The PDK used here is IHP SG13G2 with a modified .lib file: the timing, capacitance and power values were changed, while the .lef, .gds and wire RC files are unchanged. All results below are for the modified .lib, and differ from what the original PDK gives.

[config.mk]
export PLATFORM = ihp-sg13g2
export DESIGN_NAME = sm3_cmprss_iter
export DESIGN_NICKNAME = d
export VERILOG_FILES = /design/src/rtl/sm3_pkg.sv /design/src/rtl/sm3_cmprss_ceil_comb.sv /design/src/rtl/sm3_msg_expd.sv /design/src/rtl/sm3_cmprss_iter.sv
export SDC_FILE = /design/constraint.sdc
export NUM_CORES = 2
export LEC_CHECK = 0
export BUFFER_PORTS_ARGS = -buffer_cell sg13g2_buf_2
export CELL_PAD_IN_SITES_DETAIL_PLACEMENT = 1
export CELL_PAD_IN_SITES_GLOBAL_PLACEMENT = 2
export CORE_MARGIN = 35
export CORE_UTILIZATION = 41
export DETAILED_ROUTE_END_ITERATION = 12
export LIB_FILES = /design/modified/sg13g2_stdcell_typ_1p20V_25C.lib
export PLACE_DENSITY_LB_ADDON = 0.3
export SLEW_MARGIN = 20
export SYNTH_ARGS = -nofsm -noshare
export SYNTH_HDL_FRONTEND = slang
export SYNTH_SLANG_ARGS = --single-unit
[constraint.sdc]
create_clock -name clk -period 6.87 [get_ports clk]
set_input_delay 0.3435 -clock clk [delete_from_list [all_inputs] [get_ports clk]]
set_output_delay 0.3435 -clock clk [all_outputs]
set_load 0.005 [all_outputs]
[src/rtl/sm3_pkg.sv]
// Shared constants, types and word-level helpers for the SM3 compression engine.
// Rotations take their amount modulo 32; a zero amount returns the operand unchanged.
package sm3_pkg;

  localparam logic [31:0]  T_LO = 32'h79cc4519;
  localparam logic [31:0]  T_HI = 32'h7a879d8a;
  localparam logic [255:0] IV   = 256'h7380166f_4914b2b9_172442d7_da8a0600_a96f30bc_163138aa_e38dee4d_b0fb0e4e;

  typedef enum logic [1:0] {
    ST_IDLE = 2'd0,
    ST_RUN  = 2'd1,
    ST_DONE = 2'd2
  } state_t;

  function automatic logic [31:0] rotl32(input logic [31:0] x, input logic [4:0] n);
    return (x << n) | (x >> (6'd32 - {1'b0, n}));
  endfunction

  function automatic logic [31:0] p0(input logic [31:0] x);
    return x ^ rotl32(x, 5'd9) ^ rotl32(x, 5'd17);
  endfunction

  function automatic logic [31:0] p1(input logic [31:0] x);
    return x ^ rotl32(x, 5'd15) ^ rotl32(x, 5'd23);
  endfunction

  // Word 0 sits in the most significant 32 bits of each bus.
  function automatic logic [31:0] word256(input logic [255:0] bus, input int idx);
    return bus[255-32*idx -: 32];
  endfunction

  function automatic logic [31:0] word512(input logic [511:0] bus, input int idx);
    return bus[511-32*idx -: 32];
  endfunction

endpackage

[src/rtl/sm3_cmprss_ceil_comb.sv]
// One combinational SM3 compression round: maps A..H to the next A..H.
// Tj arrives already rotated by the round index; sm_16 selects the round-0..15 boolean functions.
module sm3_cmprss_ceil_comb
  import sm3_pkg::*;
(
  input  logic [255:0] v_in,
  input  logic [31:0]  w,
  input  logic [31:0]  w_p,
  input  logic [31:0]  t_j,
  input  logic         sm_16,
  output logic [255:0] v_out
);

  logic [31:0] a, b, c, d, e, f, g, h;
  logic [31:0] a12, ss1, ss2, ff_v, gg_v, tt1, tt2;

  assign {a, b, c, d, e, f, g, h} = v_in;

  assign a12  = rotl32(a, 5'd12);
  assign ss1  = rotl32(a12 + e + t_j, 5'd7);
  assign ss2  = ss1 ^ a12;
  assign ff_v = sm_16 ? (a ^ b ^ c) : ((a & b) | (a & c) | (b & c));
  assign gg_v = sm_16 ? (e ^ f ^ g) : ((e & f) | (~e & g));
  assign tt1  = ff_v + d + ss2 + w_p;
  assign tt2  = gg_v + h + ss1 + w;

  assign v_out = {tt1, a, rotl32(b, 5'd9), c, p0(tt2), e, rotl32(f, 5'd19), g};

endmodule

[src/rtl/sm3_msg_expd.sv]
// Sliding 16-word message window Wj..Wj+15 with an RND_PER_CYC-wide expansion stage.
// Words produced in the same cycle feed each other directly, so wide unrolls chain combinationally.
module sm3_msg_expd
  import sm3_pkg::*;
#(
  parameter int RND_PER_CYC = 1
) (
  input  logic         clk,
  input  logic         rst_n,
  input  logic         load,
  input  logic         shift,
  input  logic [511:0] blk,
  output logic [31:0]  w_win [RND_PER_CYC+4]
);

  logic [31:0] win_reg  [16];
  logic [31:0] win_next [16];
  logic [31:0] ext      [16+RND_PER_CYC];

  always_comb begin
    for (int i = 0; i < 16; i++) begin
      ext[i] = win_reg[i];
    end
    for (int n = 16; n < 16 + RND_PER_CYC; n++) begin
      ext[n] = p1(ext[n-16] ^ ext[n-9] ^ rotl32(ext[n-3], 5'd15))
             ^ rotl32(ext[n-13], 5'd7) ^ ext[n-6];
    end
  end

  for (genvar gi = 0; gi < 16; gi++) begin : g_win
    assign win_next[gi] = load  ? word512(blk, gi) :
                          shift ? ext[gi+RND_PER_CYC] : win_reg[gi];
  end

  always_ff @(posedge clk or negedge rst_n) begin
    if (!rst_n) begin
      for (int i = 0; i < 16; i++) win_reg[i] <= '0;
    end else begin
      for (int i = 0; i < 16; i++) win_reg[i] <= win_next[i];
    end
  end

  for (genvar gi = 0; gi < RND_PER_CYC + 4; gi++) begin : g_out
    assign w_win[gi] = win_reg[gi];
  end

endmodule

[src/rtl/sm3_cmprss_iter.sv]
// Iterative SM3 compression engine: V(i+1) = CF(V(i), B(i)), RND_PER_CYC rounds per clock.
// Accepts one block in IDLE, runs 64/RND_PER_CYC cycles, then holds the result in DONE until taken.
module sm3_cmprss_iter
  import sm3_pkg::*;
#(
  parameter int RND_PER_CYC = 1,
  parameter bit FEED_FWD    = 1
) (
  input  logic         clk,
  input  logic         rst_n,
  input  logic         in_valid,
  output logic         in_ready,
  input  logic [511:0] blk_i,
  input  logic [255:0] v_i,
  output logic         out_valid,
  input  logic         out_ready,
  output logic [255:0] v_o,
  output logic         busy_o
);

  if (!(RND_PER_CYC == 1 || RND_PER_CYC == 2 || RND_PER_CYC == 4 || RND_PER_CYC == 8)) begin : g_bad_rnd
    $error("sm3_cmprss_iter: RND_PER_CYC must be 1, 2, 4 or 8");
  end

  localparam logic [6:0] RND_STEP = 7'(RND_PER_CYC);

  state_t       state_reg, state_next;
  logic [6:0]   j_reg;
  logic [255:0] abcd_reg, vi_reg, v_o_reg;
  logic [255:0] rnd_out;
  logic [31:0]  w_win [RND_PER_CYC+4];
  logic         accept, run_act, run_last;

  assign accept   = (state_reg == ST_IDLE) && in_valid;
  assign run_act  = (state_reg == ST_RUN);
  assign run_last = run_act && (j_reg + RND_STEP == 7'd64);

  always_ff @(posedge clk or negedge rst_n) begin
    if (!rst_n) state_reg <= ST_IDLE;
    else        state_reg <= state_next;
  end

  always_comb begin
    state_next = state_reg;
    case (state_reg)
      ST_IDLE: if (in_valid)                      state_next = ST_RUN;
      ST_RUN:  if (j_reg + RND_STEP == 7'd64)     state_next = ST_DONE;
      ST_DONE: if (out_ready)                     state_next = ST_IDLE;
      default:                                    state_next = ST_IDLE;
    endcase
  end

  // Handshake outputs depend on state only, so no input-to-output combinational path exists.
  always_comb begin
    in_ready  = 1'b0;
    out_valid = 1'b0;
    busy_o    = 1'b0;
    case (state_reg)
      ST_IDLE: in_ready  = 1'b1;
      ST_RUN:  busy_o    = 1'b1;
      ST_DONE: out_valid = 1'b1;
      default: in_ready  = 1'b0;
    endcase
  end

  assign v_o = v_o_reg;

  sm3_msg_expd #(
    .RND_PER_CYC (RND_PER_CYC)
  ) u_msg_expd (
    .clk   (clk),
    .rst_n (rst_n),
    .load  (accept),
    .shift (run_act),
    .blk   (blk_i),
    .w_win (w_win)
  );

  for (genvar gi = 0; gi < RND_PER_CYC; gi++) begin : g_rnd
    logic [6:0]   k;
    logic [31:0]  t_j;
    logic [255:0] v_in_w, v_out_w;

    assign k   = j_reg + 7'(gi);
    assign t_j = rotl32((k < 7'd16) ? T_LO : T_HI, k[4:0]);

    if (gi == 0) begin : g_head
      assign v_in_w = abcd_reg;
    end else begin : g_link
      assign v_in_w = g_rnd[gi-1].v_out_w;
    end

    sm3_cmprss_ceil_comb u_ceil (
      .v_in  (v_in_w),
      .w     (w_win[gi]),
      .w_p   (w_win[gi] ^ w_win[gi+4]),
      .t_j   (t_j),
      .sm_16 (k < 7'd16),
      .v_out (v_out_w)
    );
  end

  assign rnd_out = g_rnd[RND_PER_CYC-1].v_out_w;

  always_ff @(posedge clk or negedge rst_n) begin
    if (!rst_n) begin
      j_reg    <= '0;
      abcd_reg <= '0;
      vi_reg   <= '0;
      v_o_reg  <= '0;
    end else if (accept) begin
      j_reg    <= '0;
      abcd_reg <= v_i;
      vi_reg   <= v_i;
    end else if (run_act) begin
      j_reg    <= j_reg + RND_STEP;
      abcd_reg <= rnd_out;
      if (run_last) v_o_reg <= FEED_FWD ? (rnd_out ^ vi_reg) : rnd_out;
    end
  end

endmodule

[ihp-sg13g2_excerpts/config.mk]
# Excerpt of ihp-sg13g2/config.mk
# The design's config.mk overrides what is set with ?=.
export DONT_USE_CELLS += \
sg13g2_lgcp_1 \
sg13g2_sighold \
sg13g2_slgcp_1 \
sg13g2_dfrbp_2
export CORE_MARGIN ?= 17.5
export PLACE_DENSITY ?= 0.65
export MIN_ROUTING_LAYER    ?= Metal2
export MAX_ROUTING_LAYER    ?= Metal5
[ihp-sg13g2_excerpts/tech.lef]
# Excerpt of ihp-sg13g2/lef/sg13g2_tech.lef
LAYER Metal2
  TYPE ROUTING ;
  DIRECTION VERTICAL ;
  PITCH 0.48 ;
  WIDTH 0.20 ;
END Metal2
LAYER Metal3
  TYPE ROUTING ;
  DIRECTION HORIZONTAL ;
  PITCH 0.42 ;
  WIDTH 0.20 ;
END Metal3
LAYER Metal4
  TYPE ROUTING ;
  DIRECTION VERTICAL ;
  PITCH 0.48 ;
  WIDTH 0.20 ;
END Metal4
LAYER Metal5
  TYPE ROUTING ;
  DIRECTION HORIZONTAL ;
  PITCH 0.42 ;
  WIDTH 0.20 ;
END Metal5
# Excerpt of ihp-sg13g2/lef/sg13g2_stdcell.lef
SITE CoreSite
  CLASS CORE ;
  SIZE 0.48 BY 3.78 ;
END CoreSite
[ihp-sg13g2_excerpts/setRC.tcl]
# Excerpt of ihp-sg13g2/setRC.tcl
# Resistance in kohm and capacitance in pF, per um of wire. Final timing uses extracted values instead.
set_layer_rc -layer Metal2 -resistance 2.53519E-03 -capacitance 1.69121E-04
set_layer_rc -layer Metal3 -resistance 1.54329E-03 -capacitance 1.82832E-04
set_layer_rc -layer Metal4 -resistance 6.31424E-04 -capacitance 1.66454E-04
set_layer_rc -layer Metal5 -resistance 6.84051E-04 -capacitance 8.57431E-05
set_wire_rc -signal -resistance 2.07259E-03 -capacitance 1.73072E-04
set_wire_rc -clock -resistance 2.48603E-03 -capacitance 1.44812E-04
[ihp-sg13g2_excerpts/modified/cells.lib]
/* modified .lib: these are not the original PDK's values */
/* Excerpt of the modified library that the flow read. It holds, for a selection of cell families,
   the type with the most total area after synthesis. It also covers part of the worst setup path
   after synthesis. Delay tables are given for some arcs of that path, cut to the rows and columns
   near its slews and loads. Of an arc's conditions, only those that set its delay on the path are
   kept. Further tables are examples, with their first few index points only. Everything else is
   left out. */
/* /design/modified/sg13g2_stdcell_typ_1p20V_25C.lib (modified) */
library (sg13g2_stdcell_typ_1p20V_25C) {
  delay_model : table_lookup;
  capacitive_load_unit (1,pf);
  leakage_power_unit : "1pW";
  time_unit : "1ns";
  voltage_unit : "1V";
  nom_voltage : 1.2;
  power_lut_template (POWER_7x7ds1) {
    variable_1 : input_transition_time;
    variable_2 : total_output_net_capacitance;
  }
  lu_table_template (TIMING_DELAY_7x7ds1) {
    variable_1 : input_net_transition;
    variable_2 : total_output_net_capacitance;
  }
  power_lut_template (passive_POWER_7x1ds1) {
    variable_1 : input_transition_time;
  }
  cell (sg13g2_a21oi_1) {
    area : 9.072;
    cell_leakage_power : 180.874;
    pin (Y) {
      direction : "output";
      function : "!((A1*A2)+B1)";
      timing () {
        related_pin : "A2";
        timing_sense : negative_unate;
        timing_type : combinational;
        cell_rise (TIMING_DELAY_7x7ds1) {
          index_1 ("0.0186, 0.0966, 0.174");
          index_2 ("0.001, 0.0234");
          values ( \
            "0.0357146, 0.121193", \
            "0.0540309, 0.142764", \
            "0.0650884, 0.160859" \
          );
        }
      }
    }
    pin (A1) {
      direction : "input";
      capacitance : 0.00373726;
    }
    pin (A2) {
      direction : "input";
      capacitance : 0.00378137;
    }
    pin (B1) {
      direction : "input";
      capacitance : 0.00356908;
    }
  }
  cell (sg13g2_and2_1) {
    area : 9.072;
    cell_leakage_power : 232.561;
    pin (X) {
      direction : "output";
      function : "(A*B)";
    }
    pin (A) {
      direction : "input";
      capacitance : 0.00236458;
    }
    pin (B) {
      direction : "input";
      capacitance : 0.00235859;
    }
  }
  cell (sg13g2_and4_1) {
    area : 14.5152;
    pin (X) {
      direction : "output";
      function : "(A*B*C*D)";
      timing () {
        related_pin : "D";
        timing_sense : positive_unate;
        timing_type : combinational;
        cell_rise (TIMING_DELAY_7x7ds1) {
          index_1 ("0.0186, 0.0966");
          index_2 ("0.001, 0.0234, 0.039");
          values ( \
            "0.117322, 0.186913, 0.225155", \
            "0.1408, 0.210712, 0.248848" \
          );
        }
      }
    }
    pin (A) {
      direction : "input";
      capacitance : 0.00220389;
    }
    pin (B) {
      direction : "input";
      capacitance : 0.00232108;
    }
    pin (C) {
      direction : "input";
      capacitance : 0.00231681;
    }
    pin (D) {
      direction : "input";
      capacitance : 0.00232421;
    }
  }
  cell (sg13g2_buf_1) {
    area : 7.2576;
    cell_leakage_power : 298.959;
    pin (X) {
      direction : "output";
      function : "A";
      timing () {
        related_pin : "A";
        timing_sense : positive_unate;
        timing_type : combinational;
        cell_rise (TIMING_DELAY_7x7ds1) {
          index_1 ("0.0186, 0.0966");
          index_2 ("0.001, 0.0234");
          values ( \
            "0.0258445, 0.0599638", \
            "0.0431466, 0.0775986" \
          );
        }
      }
    }
    pin (A) {
      direction : "input";
      capacitance : 0.00215022;
    }
  }
  cell (sg13g2_dfrbpq_1) {
    area : 48.9888;
    cell_leakage_power : 857.667;
    pin (Q) {
      direction : "output";
      function : "IQ";
      timing () {
        related_pin : "CLK";
        timing_sense : non_unate;
        timing_type : rising_edge;
        cell_fall (TIMING_DELAY_7x7ds1) {
          index_1 ("0.0186, 0.0966");
          index_2 ("0.001, 0.0234, 0.039");
          values ( \
            "0.104914, 0.1422, 0.165737", \
            "0.130488, 0.16786, 0.19149" \
          );
        }
      }
    }
    pin (CLK) {
      direction : "input";
      capacitance : 0.00315744;
      internal_power () {
        rise_power (passive_POWER_7x1ds1) {
          index_1 ("0.0186, 0.0966");
          values ( \
            "0.00894791, 0.00863501" \
          );
        }
      }
    }
    pin (D) {
      direction : "input";
      capacitance : 0.00161837;
    }
    pin (RESET_B) {
      direction : "input";
      capacitance : 0.00579879;
    }
    ff (IQ,IQN) {
      clear : "RESET_B'";
      clocked_on : "CLK";
      next_state : "D";
    }
  }
  cell (sg13g2_inv_1) {
    area : 5.4432;
    cell_leakage_power : 90.7246;
    pin (Y) {
      direction : "output";
      function : "!(A)";
      timing () {
        related_pin : "A";
        timing_sense : negative_unate;
        timing_type : combinational;
        cell_rise (TIMING_DELAY_7x7ds1) {
          index_1 ("0.0186, 0.0966, 0.174");
          index_2 ("0.001, 0.0234, 0.039");
          values ( \
            "0.0115162, 0.0475423, 0.0717567", \
            "0.0223067, 0.0713322, 0.0965115", \
            "0.0276972, 0.0901768, 0.118293" \
          );
        }
      }
    }
    pin (A) {
      direction : "input";
      capacitance : 0.00364166;
    }
  }
  cell (sg13g2_mux2_1) {
    area : 18.144;
    cell_leakage_power : 601.067;
    pin (X) {
      direction : "output";
      function : "(!S*A0)+(S*A1)";
      timing () {
        related_pin : "A0";
        timing_sense : positive_unate;
        timing_type : combinational;
        cell_rise (TIMING_DELAY_7x7ds1) {
          index_1 ("0.0186, 0.0966, 0.174");
          index_2 ("0.001, 0.0234, 0.039");
          values ( \
            "0.0668757, 0.126655, 0.16423", \
            "0.0969375, 0.156998, 0.194655", \
            "0.117394, 0.178211, 0.215989" \
          );
        }
      }
    }
    pin (A0) {
      direction : "input";
      capacitance : 0.00283616;
    }
    pin (A1) {
      direction : "input";
      capacitance : 0.0029423;
    }
    pin (S) {
      direction : "input";
      capacitance : 0.00515132;
    }
  }
  cell (sg13g2_nand2_1) {
    area : 7.2576;
    cell_leakage_power : 107.244;
    pin (Y) {
      direction : "output";
      function : "!(A*B)";
      timing () {
        related_pin : "A";
        timing_sense : negative_unate;
        timing_type : combinational;
        cell_rise (TIMING_DELAY_7x7ds1) {
          index_1 ("0.0186, 0.0966, 0.174");
          index_2 ("0.001, 0.0234");
          values ( \
            "0.0197647, 0.0755685", \
            "0.0380239, 0.112676", \
            "0.047136, 0.142078" \
          );
        }
      }
    }
    pin (A) {
      direction : "input";
      capacitance : 0.00251076;
    }
    pin (B) {
      direction : "input";
      capacitance : 0.00259096;
    }
  }
  cell (sg13g2_nor2_1) {
    area : 7.2576;
    cell_leakage_power : 126.044;
    pin (Y) {
      direction : "output";
      function : "!(A+B)";
      timing () {
        related_pin : "B";
        timing_sense : negative_unate;
        timing_type : combinational;
        cell_rise (TIMING_DELAY_7x7ds1) {
          index_1 ("0.0186, 0.0966");
          index_2 ("0.001, 0.0234");
          values ( \
            "0.0262283, 0.124234", \
            "0.0431555, 0.150359" \
          );
        }
      }
    }
    pin (A) {
      direction : "input";
      capacitance : 0.003588;
    }
    pin (B) {
      direction : "input";
      capacitance : 0.00344449;
    }
  }
  cell (sg13g2_o21ai_1) {
    area : 9.072;
    cell_leakage_power : 329.264;
    pin (Y) {
      direction : "output";
      function : "!((A1+A2)*B1)";
      timing () {
        related_pin : "A2";
        timing_sense : negative_unate;
        timing_type : combinational;
        cell_fall (TIMING_DELAY_7x7ds1) {
          index_1 ("0.0186, 0.0966, 0.174");
          index_2 ("0.001, 0.0234");
          values ( \
            "0.0306715, 0.104265", \
            "0.0488012, 0.131618", \
            "0.0587116, 0.154169" \
          );
        }
      }
      internal_power () {
        related_pin : "B1";
        rise_power (POWER_7x7ds1) {
          index_1 ("0.0186, 0.0966");
          index_2 ("0.001, 0.0234, 0.039");
          values ( \
            "0.00181245, 0.00236207, 0.00235391", \
            "0.00164831, 0.00210947, 0.00215118" \
          );
        }
      }
    }
    pin (A1) {
      direction : "input";
      capacitance : 0.00293325;
    }
    pin (A2) {
      direction : "input";
      capacitance : 0.00290632;
    }
    pin (B1) {
      direction : "input";
      capacitance : 0.00279238;
    }
  }
  cell (sg13g2_or2_1) {
    area : 9.072;
    cell_leakage_power : 248.173;
    pin (X) {
      direction : "output";
      function : "(A+B)";
      timing () {
        related_pin : "A";
        timing_sense : positive_unate;
        timing_type : combinational;
        cell_rise (TIMING_DELAY_7x7ds1) {
          index_1 ("0.0186, 0.0966");
          index_2 ("0.001, 0.0234");
          values ( \
            "0.0343837, 0.074628", \
            "0.0570535, 0.0976171" \
          );
        }
      }
    }
    pin (A) {
      direction : "input";
      capacitance : 0.00283906;
    }
    pin (B) {
      direction : "input";
      capacitance : 0.00264169;
    }
  }
  cell (sg13g2_xnor2_1) {
    area : 14.5152;
    cell_leakage_power : 340.842;
    pin (Y) {
      direction : "output";
      function : "!(A^B)";
      timing () {
        related_pin : "B";
        timing_sense : positive_unate;
        timing_type : combinational;
        when : "A";
        cell_rise (TIMING_DELAY_7x7ds1) {
          index_1 ("0.0186, 0.0966, 0.174");
          index_2 ("0.001, 0.0234, 0.039");
          values ( \
            "0.0449275, 0.0890314, 0.117285", \
            "0.0662185, 0.111317, 0.139833", \
            "0.0803081, 0.125997, 0.154649" \
          );
        }
      }
      internal_power () {
        related_pin : "B";
        rise_power (POWER_7x7ds1) {
          index_1 ("0.0186, 0.0966");
          index_2 ("0.001, 0.0234, 0.039");
          values ( \
            "0.00604554, 0.00602042, 0.00588326", \
            "0.00578928, 0.00590909, 0.00587998" \
          );
        }
      }
    }
    pin (A) {
      direction : "input";
      capacitance : 0.00517205;
    }
    pin (B) {
      direction : "input";
      capacitance : 0.00468125;
    }
  }
}
Results with the modified .lib:
Yosys cells after proc, flatten, opt, wreduce, memory -nomap -nowiden

Index checks and enable logic that the tools add are counted.
Widths: inputs -> output; s select.

Word-level logic and storage cells: 128
Input bits: 772
Output and inout bits: 259
Flip-flop bits (word level): 1289

Equality and inequality tests: 6
Add/subtract/negate cells: 10
$lt $le $gt $ge: 1
Reduce and logical (&&, ||, !) cells: 6
Mux-type cells: 46
Bitwise operators: 36
Shifts and indexed selects: 2

Operators with widths:

| operator            | count |
|---|---|
| $mux 32             | 34 |
| $mux 256            | 2 |
| $xor 32x32->32      | 14 |
| $add 32x32->32      | 8 |
| $xor 256x256->256   | 1 |
| $and 32x32->32      | 5 |
| $or 32x32->32       | 4 |
| $or 32x15->32       | 2 |
| $or 32x7->32        | 2 |
| $or 32x9->32        | 2 |
| $not 32->32         | 1 |
| $or 32x12->32       | 1 |
| $or 32x17->32       | 1 |
| $or 32x19->32       | 1 |
| $or 32x23->32       | 1 |
| $shl 31x5->32       | 1 |
| $shr 31x6->32       | 1 |
| $mux 26             | 1 |
| $mux 7              | 2 |
| $add 7x1->7 const B | 1 |
| $eq 7x7->1 const B  | 1 |
| $lt 7x5->1 const B  | 1 |
| $mux 2              | 3 |
| $pmux 2 s3          | 1 |
| 11 further kinds    | 16 |

Depth between registers and ports, before layout

Depth after elaboration: 13
Mapped depth: 57
Mapped depth without buffers: 38

Hierarchy

Synthesis repeated with hierarchy kept, for this count alone.

Cells, all modules: 9632
Area total of the unflattened synthesis: 146638.5 um^2

Modules (own cells, without submodules):

| module               | sequential area each (um^2) | area an instance (um^2) | cells each | instances |
|---|---|---|---|---|
| sm3_cmprss_iter      | 38064.3                     | 65705.1                 | 3267       | 1 |
| sm3_msg_expd         | 25082.3                     | 48589.6                 | 3150       | 1 |
| sm3_cmprss_ceil_comb | 0.0                         | 32343.8                 | 3215       | 1 |

Least setup slack after synthesis

Ideal clock, no wire load.

Kind: reg2reg
Start point: register j_reg[1]
End point: register v_o_reg[254] (netlist: v_o[254])
Arrival: 3.351 ns
Path buffers: 12
Setup time: 0.082 ns
Data required time: 6.788 ns
Setup slack: 3.437 ns
Cell stages (with the launch flop): 49
Period minus slack after synthesis: 3.433 ns
Path through: dfrbpq_1 buf_16 buf_8 buf_16 buf_8 a22oi_1 and4_1 buf_2 and3_1 buf_1 o21ai_1 buf_1 nor4_1 a221oi_1 buf_2 nor3_2 nand3_1 or3_1 [... 13 more ...] a21oi_2 buf_4 o21ai_1 a21oi_2 o21ai_1 o21ai_1 nor2_1 a21oi_2 o21ai_1 a21oi_2 o21ai_1 a21oi_2 nor3_1 o21ai_1 a21oi_1 xnor2_1 xnor2_1 o21ai_1

Word-level cells in the longest chain between the ends: 10
Elaborated cells between the ends (all ways): 18
Classes of those cells: add/sub (6); order compare (1); eq/ne (1); shift (2); mux (2); bitwise (4); reduce/logical (2)

RTL lines:

| what                                           | RTL line                                     | source |
|---|---|---|
| start, declared                                | sm3_cmprss_iter.sv:28                        | `logic [6:0] j_reg;` |
| start signal, assigned                         | sm3_cmprss_iter.sv:116                       | `j_reg <= j_reg + RND_STEP;` |
| $lt 7x5->1                                     | sm3_cmprss_iter.sv:85, sm3_cmprss_iter.sv:98 |  |
| $mux 26                                        | sm3_cmprss_iter.sv:85                        | `assign t_j = rotl32((k < 7'd16) ? T_LO : T_HI, k[4:0]);` |
| $shr 31x6->32 or $shl 31x5->32 (tied branches) | sm3_pkg.sv:16                                | `return (x << n) \| (x >> (6'd32 - {1'b0, n}));` |
| $or 32x32->32                                  | sm3_pkg.sv:16                                |  |
| $add 32x32->32                                 | sm3_cmprss_ceil_comb.sv:20                   | `assign ss1 = rotl32(a12 + e + t_j, 5'd7);` |
| $or 32x7->32                                   | sm3_pkg.sv:16                                |  |
| $xor 32x32->32                                 | sm3_cmprss_ceil_comb.sv:21                   | `assign ss2 = ss1 ^ a12;` |
| $add 32x32->32 (2 in series)                   | sm3_cmprss_ceil_comb.sv:24                   | `assign tt1 = ff_v + d + ss2 + w_p;` |
| $xor 256x256->256                              | sm3_cmprss_iter.sv:118                       | `if (run_last) v_o_reg <= FEED_FWD ? (rnd_out ^ vi_reg) : rnd_out;` |
| end signal, assigned                           | sm3_cmprss_iter.sv:118                       |  |
| end, declared                                  | sm3_cmprss_iter.sv:29                        | `logic [255:0] abcd_reg, vi_reg, v_o_reg;` |

Several ways; a longest one is shown, not always the timed one.
A chain may end at the register's enable or synchronous reset.

Worst setup path in the final report

Start point: register j_reg[0]
End point: register v_o_reg[255] (netlist: v_o[255])

The elaborated chain is that of the path after synthesis.

Use of the excerpt's cells after synthesis

Instances and area:

| cell             | count | area (um^2) |
|---|---|---|
| dfrbpq_1         | 1289  | 63146.6 |
| o21ai_1          | 1670  | 15150.2 |
| xnor2_1          | 840   | 12192.8 |
| nand2_1          | 1221  | 8861.5 |
| a21oi_1          | 956   | 8672.8 |
| buf_1            | 991   | 7192.3 |
| and2_1           | 705   | 6395.8 |
| nor2_1           | 376   | 2728.9 |
| mux2_1           | 139   | 2522.0 |
| inv_1            | 400   | 2177.3 |
| or2_1            | 57    | 517.1 |
| and4_1           | 9     | 130.6 |
| other types (26) | 1253  | 15459.4 |
| all cells        | 9906  | 145147.3 |

Worst setup path after synthesis, arc by arc

Ideal clock, no wire load.

Kind: reg2reg
Launch clock arrival: 0.0000 ns

Arc by arc:

| cell              | timing arc | edges        | input slew (ns) | fanout | load (pF) | cell delay (ns) |
|---|---|---|---|---|---|---|
| dfrbpq_1          | CLK -> Q   | rise -> fall | 0.0000          | 1      | 0.0159    | 0.1236 |
| buf_16            | A -> X     | fall -> fall | 0.0390          | 9      | 0.0423    | 0.0417 |
| buf_8             | A -> X     | fall -> fall | 0.0128          | 10     | 0.0497    | 0.0402 |
| buf_16            | A -> X     | fall -> fall | 0.0176          | 10     | 0.0338    | 0.0356 |
| buf_8             | A -> X     | fall -> fall | 0.0116          | 10     | 0.0355    | 0.0373 |
| a22oi_1           | A1 -> Y    | fall -> rise | 0.0148          | 1      | 0.0024    | 0.0395 |
| and4_1            | D -> X     | rise -> rise | 0.0394          | 1      | 0.0025    | 0.1284 |
| buf_2             | A -> X     | rise -> rise | 0.0311          | 6      | 0.0176    | 0.0455 |
| and3_1            | C -> X     | rise -> rise | 0.0248          | 1      | 0.0022    | 0.0918 |
| buf_1             | A -> X     | rise -> rise | 0.0247          | 3      | 0.0105    | 0.0417 |
| o21ai_1           | A2 -> Y    | rise -> fall | 0.0274          | 1      | 0.0021    | 0.0365 |
| buf_1             | A -> X     | fall -> fall | 0.0278          | 3      | 0.0124    | 0.0441 |
| [... 25 more ...] | n/a        | n/a          | n/a             | n/a    | n/a       | n/a |
| nor2_1            | B -> Y     | fall -> rise | 0.0511          | 2      | 0.0123    | 0.0848 |
| a21oi_2           | A1 -> Y    | rise -> fall | 0.0905          | 2      | 0.0080    | 0.0510 |
| o21ai_1           | A1 -> Y    | fall -> rise | 0.0355          | 1      | 0.0076    | 0.0935 |
| a21oi_2           | A2 -> Y    | rise -> fall | 0.0874          | 5      | 0.0157    | 0.0645 |
| o21ai_1           | A1 -> Y    | fall -> rise | 0.0455          | 1      | 0.0071    | 0.0936 |
| a21oi_2           | A1 -> Y    | rise -> fall | 0.0841          | 2      | 0.0064    | 0.0470 |
| nor3_1            | B -> Y     | fall -> rise | 0.0322          | 1      | 0.0031    | 0.0697 |
| o21ai_1           | A2 -> Y    | rise -> fall | 0.0594          | 1      | 0.0037    | 0.0497 |
| a21oi_1           | A2 -> Y    | fall -> rise | 0.0323          | 1      | 0.0047    | 0.0532 |
| xnor2_1           | B -> Y     | rise -> rise | 0.0434          | 2      | 0.0074    | 0.0644 |
| xnor2_1           | B -> Y     | rise -> rise | 0.0619          | 1      | 0.0031    | 0.0609 |
| o21ai_1           | A2 -> Y    | rise -> fall | 0.0413          | 1      | 0.0016    | 0.0381 |

Arrival: 3.3514 ns
Data required time: 6.7881 ns
Setup slack: 3.4367 ns

Results with the modified .lib:
==> reports/qor.csv <==
stage,metric,value,unit
job,maxCapViolCount,0,
yosys,yosysWarnings,1,
final_layout,nNetsFinal,11810,
sta,hold_ws,0.1906,ns
sta,min_period,5.267,ns
yosys,synthFlopType,dfrbpq_1,
route,drtIter0Drc,5941,
grt,antenna_found_initial,17,
route,routedWlPerCell,49.17,um
yosys,syn-cell-area,0.1452,mm^2
final_layout,largest_reg_flops,352,
route,first_pass_iters,5,
sta,finClkSkew,0.01555,ns
yosys,synthCells,9906,
clock_tree,cts_root_buf,buf_16,
status,status,completed,
critical_path,crit_fanout,8,
clock_tree,ctsHoldBuffers,0,
sta,worst_slew_pin_slew,0.6754,ns
critical_path,worstPathArrival,5.38,ns
placed_design,place_hpwl,461800,um
route,dr_total_vias,76670,
yosys,ys_types,38,
yosys,ys_seq_elements,1289,
critical_path,required,6.99,ns
clock_tree,postCtsSetupRepairBufs,0,
critical_path,r2r_cells,41,
critical_path,startpoint_type,register,
critical_path,r2r_setup_slack,1.60,ns
min_path,hold_end,v_o[226],
floorplan,nWellTaps,0,
clock_tree,cts_tree,done,
critical_path,crit_type,reg -> reg,
grt,grt_remaining_overflow,0,
yosys,yosysTopAreaCellShare,43.51,%
critical_path,cp-end-kind,register,
sta,post-route-period-util,76.67,%
final_layout,drive_gt1_share,11.74,%
critical_path,timing.rr.start,j_reg[0],
floorplan,die_h,665.0,um
sta,slew_violations,0,
grt,track_usage,15.09,%
route,vias_per_cell,6.942,
sta,fmax,189.9,MHz
critical_path,crit_top_cell,o21ai_1,
floorplan,dieWidth,665.0,um
sta,finalHoldViolCount,0,
critical_path,crit_path_top_delay_cell,a221oi_1,
sta,drv_fanout,0,
clock_tree,cts_resized,0,
grt,grt_pass1_vias,76710,
clock_tree,cts_htree_levels,5,
yosys,syn-num-nets,10680,
route,ant_nets,0,
placed_design,io_buffers,1030,
floorplan,top_level_ports,1031,
clock_tree,clock_latency,0.21,ns
yosys,yosysMostFrequentCell,o21ai_1,
yosys,yosys-top-cells-area,"dfrbpq_1 (44%), o21ai_1 (10%), xnor2_1 (8.4%)",
critical_path,cp_slowest_stage_delay,0.37,ns
critical_path,startpoint,j_reg[0],
critical_path,rr_endpoint,v_o[255],
clock_tree,cts.sinks,1289,
route,drt_wl_total,542900,um
clock_tree,clk_pin_slew_worst_paths,0.01,ns
final_layout,syn_to_final_growth,11.68,%
grt,grt_max_degree,9,
yosys,avgSynthCellArea,14.65,um^2
grt,grt_pass1_wl,728100,um
yosys,synth_common_cells,"o21ai_1 (1670), dfrbpq_1 (1289), nand2_1 (1221)",
clock_tree,clockBufferDepth,4,
sta,setup-violations-final,0,
final_layout,post-route-util,46.23,%
sta,rsz0062_at_grt,false,
floorplan,rows,156,
min_path,hp-start,v_o[226],
yosys,synth_top_cell_by_area,dfrbpq_1,
placed_design,gp_routability_congestion,0.6344,
clock_tree,cts_buffers,203,
yosys,ys_seq_area_share,43.51,%
sta,slew_headroom,73.06,%
min_path,hold_class,reg -> reg,
min_path,min_delay_path_depth,2,
floorplan,start_util,41.39,%
route,drcViolationCount,0,
floorplan,core,0.3507,mm^2
sta,fin_setup_tns,0,ns
floorplan,dieArea,0.4422,mm^2
[per-layer routing]
layer	wire length, um	up-vias	global-route usage (%)
Metal4	31270	115	1.422
Metal1	-	36020	-
Metal5	2209	-	0.1609
Metal3	248000	2731	25.00
Metal2	261400	37800	34.71
[placed cells by master, fill, tap and decap left out, drive strengths merged]
master and instances:
buf 2255, o21ai 1670, dfrbpq 1289, nand2 1231, a21oi 972, xnor2 840
and2 705, inv 405, nor2 385, xor2 236, a21o 155, mux2 139
nand3 137, a22oi 124, nor3 94, a221oi 93, nand2b 62, nor2b 62
or2 57, nor4 31, or3 23, and3 22, nand3b 18, nand4 17
or4 10, and4 9, antennanp 2
[final cells by class]
type | instances | area, um^2
flip-flops and latches | 1289 | 63150
fillers | 24370 | 188600
diodes | 2 | 10.89
multi-input cells | 7092 | 70510
repair buffers | 2045 | 16710
inverters | 404 | 2217
clock buffers | 210 | 9504
clock inverters | 1 | 10.89
[kinds of logic after synthesis]
family,Yosys count,synth area share [%]
buf+inv,1525,7.918
mux,139,1.738
simple gates,2863,16.29
compound gates,3014,19.79
flops,1289,43.51
xor+xnor,1076,10.76
[per-stage QoR]
step	setup WS, ns	instance area (um^2)	instances
3_5_place_dp	1.758	152600	10830
6_report	1.603	162100	11040
5_1_grt	1.168	162100	11040
4_1_cts	1.716	162100	11040
2_1_floorplan	3.437	145200	9906
3_3_place_gp	1.946	152600	10830
[worst max-delay path by stage]
stage,endpoint,slack (ns),cells past startpoint
floorplan,v_o[254],3.44,48
global placement,v_o[255],1.95,39
detailed placement,abcd_reg[255],1.76,39
CTS,abcd_reg[255],1.72,39
global route,abcd_reg[255],1.17,41
finish,v_o[255],1.60,41
[worst max-delay path, delay by kind of cell, from the launching register on]
kind            cells  cell delay, ns
flops               1            0.16
simple gates       12            1.64
compound gates     23            2.90
buf+inv             4            0.37
xor+xnor            2            0.12
Power is left out: the tool's default activity adds up to more than one toggle a clock period on the data nets, which glitch-free logic cannot reach.
